==> config.mk <==
export PLATFORM = asap7
export DESIGN_NAME = reg_file_param
export DESIGN_NICKNAME = d
export VERILOG_FILES = /design/src/rtl/reg_file_param.sv
export SDC_FILE = /design/constraint.sdc
export NUM_CORES = 1
export LEC_CHECK = 0
export BUFFER_PORTS_ARGS = -buffer_cell BUFx2_ASAP7_75t_R
export CORE_ASPECT_RATIO = 1.1
export CORE_MARGIN = 2.5
export CORE_UTILIZATION = 65
export CORNER = TC
export CTS_CLUSTER_DIAMETER = 8
export DETAILED_ROUTE_END_ITERATION = 8
export PLACE_DENSITY = 0.94
export SLEW_MARGIN = 10
export SYNTH_ARGS = -nofsm -noshare
export SYNTH_HDL_FRONTEND = slang
export SYNTH_SLANG_ARGS = --single-unit
export TNS_END_PERCENT = 10
==> constraint.sdc <==
# times in ps, capacitances in fF
create_clock -name clk -period 605 [get_ports clk]
set_input_delay 90.75 -clock clk [delete_from_list [all_inputs] [get_ports clk]]
set_output_delay 90.75 -clock clk [all_outputs]
set_load 2 [all_outputs]
==> src/rtl/reg_file_param.sv <==
// Parametrised register file: two combinational read ports, one write port,
// write-to-read bypass, optional hardwired r0, pending scoreboard and clear sweep.
module reg_file_param #(
    parameter int DATA_W   = 32,
    parameter int ADDR_W   = 5,
    parameter bit ZERO_REG = 1'b1,
    parameter bit BYPASS   = 1'b1
) (
    input  logic              clk,
    input  logic              rst_n,
    input  logic [ADDR_W-1:0] rs_1,
    input  logic [ADDR_W-1:0] rs_2,
    output logic [DATA_W-1:0] rout_1,
    output logic [DATA_W-1:0] rout_2,
    output logic              pend_1,
    output logic              pend_2,
    input  logic              write_enable,
    input  logic [ADDR_W-1:0] write_address,
    input  logic [DATA_W-1:0] write_data,
    input  logic              reserve_en,
    input  logic [ADDR_W-1:0] reserve_address,
    input  logic              clear_req,
    output logic              busy
);
    localparam int DEPTH = 1 << ADDR_W;

    typedef enum logic {CLEAR, IDLE} state_t;

    state_t            state, next_state;
    logic [ADDR_W-1:0] clr_cnt;
    logic [DEPTH-1:0]  pending;
    logic [DATA_W-1:0] mem [DEPTH];
    logic              idle_op, write_hit, reserve_hit;

    // A clear request takes priority over any write/reserve in the same cycle.
    always_comb begin
        idle_op     = (state == IDLE) && !clear_req;
        write_hit   = idle_op && write_enable && !(ZERO_REG && write_address == '0);
        reserve_hit = idle_op && reserve_en   && !(ZERO_REG && reserve_address == '0);
    end

    // NOTE: next_state gets a default before the case so no latch is inferred.
    always_comb begin
        next_state = state;
        case (state)
            CLEAR:   if (clr_cnt == '1) next_state = IDLE;
            IDLE:    if (clear_req)     next_state = CLEAR;
            default: next_state = CLEAR;
        endcase
    end

    // NOTE: sequential state uses non-blocking assignments only; the later
    // reserve assignment therefore overrides a same-address write clear.
    always_ff @(posedge clk or negedge rst_n) begin
        if (!rst_n) begin
            state   <= CLEAR;
            clr_cnt <= '0;
            pending <= '0;
        end else begin
            state <= next_state;
            if (state == CLEAR)
                clr_cnt <= clr_cnt + 1'b1;
            else if (clear_req)
                clr_cnt <= '0;

            if (state == IDLE && clear_req) begin
                pending <= '0;
            end else begin
                if (write_hit)   pending[write_address]   <= 1'b0;
                if (reserve_hit) pending[reserve_address] <= 1'b1;
            end
        end
    end

    // NOTE: storage has no reset; the clear sweep zeroes it so it can map to RAM.
    always_ff @(posedge clk) begin
        if (state == CLEAR)
            mem[clr_cnt] <= '0;
        else if (write_hit)
            mem[write_address] <= write_data;
    end

    function automatic logic [DATA_W-1:0] read_data(input logic [ADDR_W-1:0] rs);
        logic [DATA_W-1:0] value;
        value = mem[rs];
        if (state == CLEAR || (ZERO_REG && rs == '0))
            value = '0;
        else if (BYPASS && write_hit && write_address == rs)
            value = write_data;
        return value;
    endfunction

    function automatic logic read_pend(input logic [ADDR_W-1:0] rs);
        logic flag;
        flag = pending[rs];
        if (state == CLEAR || (ZERO_REG && rs == '0))
            flag = 1'b0;
        else if (BYPASS && write_hit && write_address == rs)
            flag = 1'b0;
        return flag;
    endfunction

    always_comb begin
        rout_1 = read_data(rs_1);
        rout_2 = read_data(rs_2);
        pend_1 = read_pend(rs_1);
        pend_2 = read_pend(rs_2);
        busy   = (state == CLEAR);
    end
endmodule

* Word level (Yosys, flattened, before mapping)
Memory sizes are Yosys's and may differ from the RTL's.
Cells that the tools add are included.
** Cells by class
- Shift operators :: 0
- Magnitude comparators :: 6
- Reductions and logical operators :: 20
- Equality and inequality tests :: 4
- Add/subtract/negate cells :: 1
- Divide/modulo/power cells :: 0
- Multipliers :: 0
- Muxes and demuxes :: 32
- Bitwise gates (word level) :: 4
** Operator list (count)
- 2-to-1 mux 32 bit :: 9
- AND 32 bit :: 1
- NOT 32 bit :: 1
- bitwise OR 32 bit :: 1
- OR reduction 32 bit :: 1
- < comparator 5 x 6 -> 1 bit, second input constant :: 4
- zero test 5 bit :: 4
- 2-to-1 mux 1 bit :: 15
- 2-to-1 mux 5 bit :: 3
- binary-select mux 1 bit (select 5 bit) :: 2
- demux 1 bit (select 5 bit) :: 2
- equality test 5 bit :: 2
- >= comparator 5 x 1 -> 1 bit, second input constant :: 2
- logical AND 1 bit :: 10
- adder 5 x 1 -> 5 bit, second input constant :: 1
- equality test 5 bit, second input constant :: 1
- zero test 1 bit :: 3
- logical OR 1 bit :: 2
- != test 2 bit, second input constant :: 1
- one-hot mux 1 bit (2 select lines) :: 1
- NOT 1 bit :: 1
** Word-level totals
- Input port bits :: 57
- ROM bits :: 0
- Output and inout bits :: 67
- Bits in latches :: 0
- Bits in registers :: 38
- Memories kept :: 1
- Word-level logic and storage cells :: 71
- Bits in writable memories :: 1024
** Memory list
- mem :: depth 32, width 32, read ports 2, clocked after Yosys merged registers in 0, write ports 1, line 32 : logic [DATA_W-1:0] mem [DEPTH];

* Logic depth before layout (Yosys ltp)
Gate-level depths: netlist (run 1).
- Depth in word-level cells :: 11
- Mapped depth :: 11
- Mapped depth without buffers :: 6

* Worst setup path before layout (run 1)
No wires, ideal clock.
- Kind :: input-to-output
- Start :: input port rs_1[0]
- End :: output port rout_1[30]
- Setup slack :: 150.0 ps
- Path buffers :: 3
- Arrival :: 364.2 ps
- Stages :: 9
- Data required time :: 514.2 ps
- Path through :: BUFx3 INVx1 BUFx2 BUFx2 NAND2x1 OA211x2 OR4x1 AO32x1 OA211x2
** Between the ends
- Longest elaborated chain between the ends :: 4
- Elaborated cells between the ends (all ways) :: 7
- Those cells by class :: eq/ne: 1; mux: 2; reduce/logical: 3; memory: 1
** Ends and longest elaborated chain
- start: declaration :: line 11 : input logic [ADDR_W-1:0] rs_1,
- branches (longest 3 deep; another with memory (32 x 32 bit))
- 2-to-1 mux 32 bit (*) :: line 86 : if (state == CLEAR || (ZERO_REG && rs == '0))
- end: declaration :: line 13 : output logic [DATA_W-1:0] rout_1,
Every way passes the cells marked *.

* Worst setup path in the final report (run 1)
- Start :: input port rs_1[0]
- End :: output port rout_1[14]
The elaborated chain is that of the path after synthesis.

==> summary.md, run 1 <==
| Metric | Value |
|---|---|
| Power per Cell Area | 11730 nW/um^2 |
| Crit share post-route | 1.038 |
| HP Class | primary input to flip-flop |
| Hold Path Stages | 3 |
| CTS tree | built |
| Drt wl/cell | around 3.3 um |
| # Max-Cap Violations | 0 |
| CP max stage cell | OA211x2 |
| DR DRC count | 0 |
| Cell variety after synth | 39 |
| Share of the synthesized area in the top cell type | 0.3328 |
| IO buf count | roughly 120 |
| Vias per cell | about 9.4 |
| Tightest Pin Transition | 463.0 ps |
| DR pass1 iterations | 5 |
| Peak Freq | 1592 MHz |
| Initial DRC count | between 2k and 3k |
| Final Critical Period | 627.9 ps |
| R2r setup slk | ~150 ps |
| Final Util | 0.6665 |
| Reg2Reg Depth | 8 |
| CP Launch Type | primary input |
| Final RePlAce weighted congestion | just over 0.6 |
| Final Hold Viols | 0 |
| FP Rows | ~140 |
| Clock root cell | BUFx8 |
| Share of cells above drive strength 1 | 0.2632 |
| GRT overflow | 0 |
| CTS Buf Count | 61 |
| Setup_tns | -43.90 ps |
| Lkg Pwr | 760.3 nW |
| Crit path kind | primary input to output port |
| Die area | around 1800 um^2 |
| Total number of vias | 70.59k |
| Die width | just over 40 um |
| Mean Syn Cell Area | 0.1210 um^2 |
| Die Height | about 44 um |
| Sequential fraction of the synthesis area | 0.3489 |
| Hpwl dp | 14.84 mm |
| Fin Clk Skew | roughly 15 ps |
| Ant. Diodes | 0 |
| Gate Count Post-Synth | between 7k and 8k |
| R2r endpoint | mem[16][16] |
| Critical Path End Type | output port |
| Clock latency on the worst-skew pair | approximately 120 ps |
| Commonest cells after routing, fill and taps aside | NAND2x1, DFFHQNx1, AO21x1, NOR2x1, OA211x2 |
| Flops & latches, synth | roughly 1.1k |
| Max-slew headroom | -0.4468 |
| WP data arrival | 537 ps |
| Hold Path End | pending[1] |
| Peak VDD IR | ~4.5 mV |
| Total track usage | 0.1580 |
| CTS sink cnt | 1062 |
| Slowest Stage Delay on Critical Path | 107 ps |
| Top FF cell, synth | DFFHQNx1 |
| CP required | 514 ps |
| Unrepaired setup endpoints after global routing | false |
| Final setup fails | 2 |
| Total core area | about 1400 um^2 |
| Most common cell after layout, fill and taps aside | NAND2x1 |
| CTS clock-pin slew for the worst setup and hold paths | about 17 ps |
| Hold wc startpoint | reserve_address[1] |
| First-pass GRT wire length | roughly 36 mm |
| Area contributors post-synth | DFFHQNx1, NAND2x1, OA211x2 |
| Synth async-reset ratio | 0.03578 |
| Worst-path cell chain | BUFx8 > BUFx6f > OA211x2 > OR4x1 > AND4x1 > OA211x2 > BUFx2 |
| Post-Syn Area | about 900 um^2 |
| Failing checks | max-slew violations, negative setup slack |
| CP max FO | 99 |
| Longest Clk Path Bufs | 3 |
| H-tree depth | 2 |
| Largest net degree at the start of global routing | between 100 and 150 |
| Num ports | approximately 120 |
| Dpl cells | 7368 |
| Vias in the first global route | between 60k and 70k |
| Most common cell on crit path | OA211x2 |
| Yosys warning count | 1 |
| Final cell count without fillers | 7487 |
| Outcome | finished with violations |
| Synthesis-to-finish area growth | 1.450% |
| Layout Nets | 7134 |
| Cell type with the highest aggregate area in the netlist | DFFHQNx1 |
| Initial Utilization | 0.6570 |
| Final Max Slew Viols | 78 |
| CP startpoint | rs_1[0] |
| DRT antenna net count | 0 |
| WL final | approximately 25 mm |
| Worst setup margin | -22.95 ps |
| Worst r2r src | state |
per-layer routing:
metal  track usage  vias up  wire [um]
M2          0.3483    36700       6386
M4         0.07414     1023       5768
M5         0.03694       49        967
M7               0        -          0
M3          0.3129     8028      11410
M6               0        0         45
M1               -    24790          -
state kept, by name (all words and copies together), names as in the netlist:
signal / flops
clr_cnt: 5
pending: 32
state: 1
mem: 1024
critical path, delay by kind of cell:
kind,cells,cell delay (ps)
compound gates,2,141
buf+inv,3,94
simple gates,2,66
repair_timing:
item	in CTS	in global routing
resized for setup	2	0
hold endpoints to repair	25	0
hold buffers	2	0
endpoints found under the setup margin	51	0
setup buffers	2	0
report_power, final:
part	switching [mW]	internal, mW
sequential	1.13	3.97
combinational	1.75	2.08
clock	0.810	0.943
total	3.69	6.99
worst max path at each step:
stage                 end  slack (ps)  depth (start not counted)
2_1_floorplan  rout_1[30]         150                          9
3_3_place_gp    rout_2[3]          52                          9
3_5_place_dp       pend_2          53                          8
4_1_cts         rout_2[3]          54                          9
5_1_grt        rout_1[18]          34                          7
6_report       rout_1[14]         -23                          7
logic make-up (layout without fill, tap and decap cells):
family / Yosys count / in the layout / share of synthesized area
and+or+nand+nor: 2916 / 2916 / 0.2916
AOI/OAI and AO/OA: 2225 / 2225 / 0.2650
buffers and inverters: 1200 / 876 / 0.09232
DFF: 1062 / 1062 / 0.3489
xor gates and xnor gates: 12 / 12 / 0.002145
other: 1 / 38 / 0.00004875
stage by stage:
| step | setup slack (ps) | hold slack (ps) | power [mW] | instance area, um^2 |
|---|---|---|---|---|
| after floorplan | 150.0 | 52.52 | 8.436 | 898.8 |
| after global placement | 52.34 | 54.54 | 8.776 | 879.4 |
| after detailed placement | 53.20 | 54.50 | 8.884 | 879.4 |
| after CTS | 54.48 | 0.8817 | 10.58 | 910.2 |
| after global routing | 34.09 | 2.020 | 10.90 | 910.2 |
| final | -22.95 | 7.042 | 10.68 | 910.2 |
area by class of cell:
type | count | area [um^2]
clock buffer | 92 | 26.05
clock inverter | 23 | 4.316
fill | 6068 | 455.5
inverter | 435 | 19.19
multi-input combinational | 5153 | 501.4
sequential | 1062 | 313.0
tap | 358 | 10.44
tie | 38 | 1.662
timing repair buffer | 326 | 34.09
cell usage after synthesis (all sizes together), types with 3 or more instances:
cell type and n:
AOI21 64, OA211 789, AO33 125, DFFASRHQN 38
AOI211 64, AND2 136, AO21 871, BUF 765
XOR2 10, OR4 273, AND4 119, DFFHQN 1024
AND3 28, OR5 4, INV 435, AO222 3
OA21 290, AO32 9, OR3 88, NAND2 1368
NOR2 828, NAND3 4, OR2 67, OAI21 5
No activity file was read; power rests on OpenSTA's default activity.
==> run 2, diff against run 1 <==
- CORE_UTILIZATION: 65 -> 57
- PLACE_DENSITY: 0.94 -> 0.89
- clock period: 605 -> 570 ps (I/O delays scaled with it)
==> run 2 against run 1 <==
The flow finishes with violations (negative setup slack). Cell area up 0.23%. Via count down 1.0%. Die area up 12%. Clock power about the same. Sequential share of layout area down 0.079 points. Wire length up 1.1%. Global-route usage down 1.6 points. Final cell count up 0.60%. Clock skew down 0.90 ps. Largest cell class unchanged.
==> summary.md, run 2 (same netlist as run 1, synthesis figures left out) <==
| Metric | Value |
|---|---|
| R2r endpoint | mem[28][12] (was mem[16][16]) |
| Fin Clk Skew | 13.61 ps (was 14.50 ps) |
| Grt M2 use | 0.3123 (was 0.3483) |
| Max reg flops | 1024 (unchanged) |
| H-tree depth | 2 (unchanged) |
| Failing checks | negative setup slack (was max-slew violations, negative setup slack) |
| DR DRC count | 0 (unchanged) |
| Final Hold Viols | 0 (unchanged) |
| CTS Buf Count | 60 (was 61) |
| Final setup fails | 2 (unchanged) |
| Worst r2r src | state (unchanged) |
| Final cell count without fillers | 7532 (was 7487) |
| Crit path kind | primary input to output port (unchanged) |
| Largest registers | mem x1024, pending x32, clr_cnt x5 (unchanged) |
| CTS tree | built (unchanged) |
| Switching portion of total power | 0.3451 (was 0.3452) |
| Most common cell after layout, fill and taps aside | NAND2x1 (unchanged) |
| Initial DRC count | 2352 (was 2845) |
| Lkg Pwr | 764.9 nW (was 760.3 nW) |
| Die Height | 46.61 um (was 43.97 um) |
| Share of cells above drive strength 1 | 0.2648 (was 0.2632) |
| Most common cell on crit path | OA211x2 (unchanged) |
| Commonest cells after routing, fill and taps aside | NAND2x1, DFFHQNx1, AO21x1, NOR2x1, OA211x2 (unchanged) |
| Num ports | 124 (unchanged) |
| Final Critical Period | between 500 and 600 ps |
| Initial Utilization | 0.5754 (was 0.6570) |
| Tightest Pin Transition | 221.4 ps (was 463.0 ps) |
| Peak VDD IR | 7.392 mV (was 4.529 mV) |
| Final Util | 0.5851 (was 0.6665) |
| Total core area | 1559 um^2 (was 1366 um^2) |
| P_sw | 3.881 mW (was 3.687 mW) |
| IO buf count | 123 (unchanged) |
| WL final | 24.85 mm (was 24.58 mm) |
| Total number of vias | 69.87k (was 70.59k) |
| Crit share post-route | 1.008 |
| Peak Freq | between 1500 and 2000 MHz |
| Ant. Diodes | 0 (unchanged) |
| DR pass1 iterations | 5 (unchanged) |
| Outcome | finished with violations (unchanged) |
| Hpwl dp | 15.01 mm (was 14.84 mm) |
| # Max-Cap Violations | 0 (unchanged) |
| Worst setup margin | -4.402 ps (was -22.95 ps) |
| Sequential Power Share | 0.481 (was 0.477) |
| Worst path bufs/invs | 3 (unchanged) |
| Worst-path cell chain | BUFx8 > BUFx10 > OR2x2 > OA211x2 > AOI211x1 > OR4x1 > AND4x1 > OA211x2 > BUFx2 (was BUFx8 > BUFx6f > OA211x2 > OR4x1 > AND4x1 > OA211x2 > BUFx2) |
| Clock power frac | 0.159 (was 0.164) |
| GRT overflow | 0 (unchanged) |
| Critical Path End Type | output port (unchanged) |
| Grt peak-use layer | M2 (unchanged) |
| Gate power share | 0.361 (was 0.359) |
| M4 GRT Util | 0.06684 (was 0.07414) |
| CTS sink cnt | 1062 (unchanged) |
| HP Class | primary input to asynchronous set/reset pin (was primary input to flip-flop) |
| Pre-CTS setup slack | 22.27 ps (was 53.20 ps) |
| Largest delay share family, worst path | simple AND/OR/NAND/NOR gates (was compound AO/OA/AOI/OAI gates) |
| Slowest Stage Delay on Critical Path | 61 ps (was 107 ps) |
| WHS | 6.910 ps (was 7.042 ps) |
| Synthesis-to-finish area growth | 1.684% (was 1.450%) |
| Drt wl/cell | 3.299 um (was 3.283 um) |
| Int Pwr | 7.364 mW (was 6.993 mW) |
| Vias in the first global route | 60.84k (was 61.67k) |
| DRT antenna net count | 0 (unchanged) |
| R2r setup slk | 102 ps (was 148 ps) |
| Clock latency on the worst-skew pair | 119 ps (about the same) |
| Max-slew headroom | 0.3080 (was -0.4468) |
| Die area | 1996 um^2 (was 1777 um^2) |
| Power per Cell Area | 12330 nW/um^2 (was 11730 nW/um^2) |
| Final RePlAce weighted congestion | 0.6048 (was 0.6181) |
| Largest net degree at the start of global routing | 113 (was 114) |
| Reg2Reg Depth | 8 (unchanged) |
| M3 Usage GRT | 0.2859 (was 0.3129) |
| CP Launch Type | primary input (unchanged) |
| Largest Register | mem (unchanged) |
| FP Rows | 153 (was 143) |
| CP max FO | 76 (was 99) |
| Fillers | 7132 (was 6068) |
| CP max stage cell | BUFx10 (was OA211x2) |
| Layout Nets | 7158 (was 7134) |
| WP data arrival | 489 ps (was 537 ps) |
| CP required | 485 ps (was 514 ps) |
| Unrepaired setup endpoints after global routing | true (was false) |
| Seq. cell area | 313.0 um^2 (unchanged) |
| First-pass GRT wire length | 35.87 mm (was 35.62 mm) |
| Vias per cell | 9.277 (was 9.428) |
| Final Max Slew Viols | 0 (was 78) |
| Longest Clk Path Bufs | 3 (unchanged) |
| Dpl cells | 7412 (was 7368) |
| Area of the multi-input gates | 501.5 um^2 (was 501.4 um^2) |
| Die width | 42.83 um (was 40.42 um) |
| Total track usage | 0.1423 (was 0.1580) |
| CTS clock-pin slew for the worst setup and hold paths | 21 ps (was 17 ps) |
| Clock root cell | BUFx8 (unchanged) |
run 2: changes by cell type in the layout (fill, tap and decap cells not counted), moves of 2 or more:
cell          before  now
BUFx6f            77   91
BUFx3            106  113
BUFx10            25   21
BUFx4f             3    6
CKINVDCx10         3    0
BUFx24            11    9
CKINVDCx6p67       0    2
NOR2x1           826  828
NOR2x2             2    0
run 2: repair_timing:
item	4_1_cts	5_1_grt
endpoints found under the hold margin	47	0
resized for setup	0	4
hold buffers	7	0
setup buffers	0	2
endpoints found under the setup margin	0	31
run 2: cell type report:
| class | count | area share |
|---|---|---|
| tie cells | 38 | 0.001822 |
| clock inverters | 24 | 0.004986 |
| multi-input cells | 5154 | 0.5497 |
| clock buffers | 86 | 0.02656 |
| well taps | 383 | 0.01224 |
| flip-flops and latches | 1062 | 0.3431 |
| repair buffers | 350 | 0.04053 |
| inverters | 435 | 0.02106 |
run 2: how the worst max path moves through the flow:
stage / start / endpoint / slack [ps] / cells after the start
after floorplan: rs_1[0] / rout_1[30] / 126 / 9
after global placement: rs_2[0] / rout_2[18] / 25 / 10
after detailed placement: rs_2[0] / rout_2[18] / 22 / 10
after CTS: state / pend_1 / 14 / 7
after global routing: rs_2[0] / rout_2[1] / -3 / 9
final: rs_2[0] / rout_2[1] / -4 / 9
run 2: per-layer routing:
layer	wire [um]	share of wire
M2	6802	0.27
M3	11620	0.47
M4	5626	0.23
M5	752	0.030
M6	43	0.0017
M7	4	0.00016
run 2: power by group through the flow:
| stage | Sequential [mW] | Combinational [mW] | Clock, mW |
|---|---|---|---|
| 2_1_floorplan | 5.34 | 3.62 | 0 |
| 3_3_place_gp | 5.45 | 3.89 | 0 |
| 3_5_place_dp | 5.47 | 3.97 | 0 |
| 4_1_cts | 5.40 | 3.99 | 1.77 |
| 5_1_grt | 5.47 | 4.20 | 1.83 |
| 6_report | 5.41 | 4.06 | 1.78 |
run 2: through the flow:
step	setup TNS, ps	area, um^2	total power [mW]
after detailed placement	0	882.6	9.434
after CTS	0	911.9	11.15
after global placement	0	882.6	9.334
final	-4.956	912.3	11.25
after floorplan	0	898.8	8.954
after global routing	-7.185	912.3	11.50
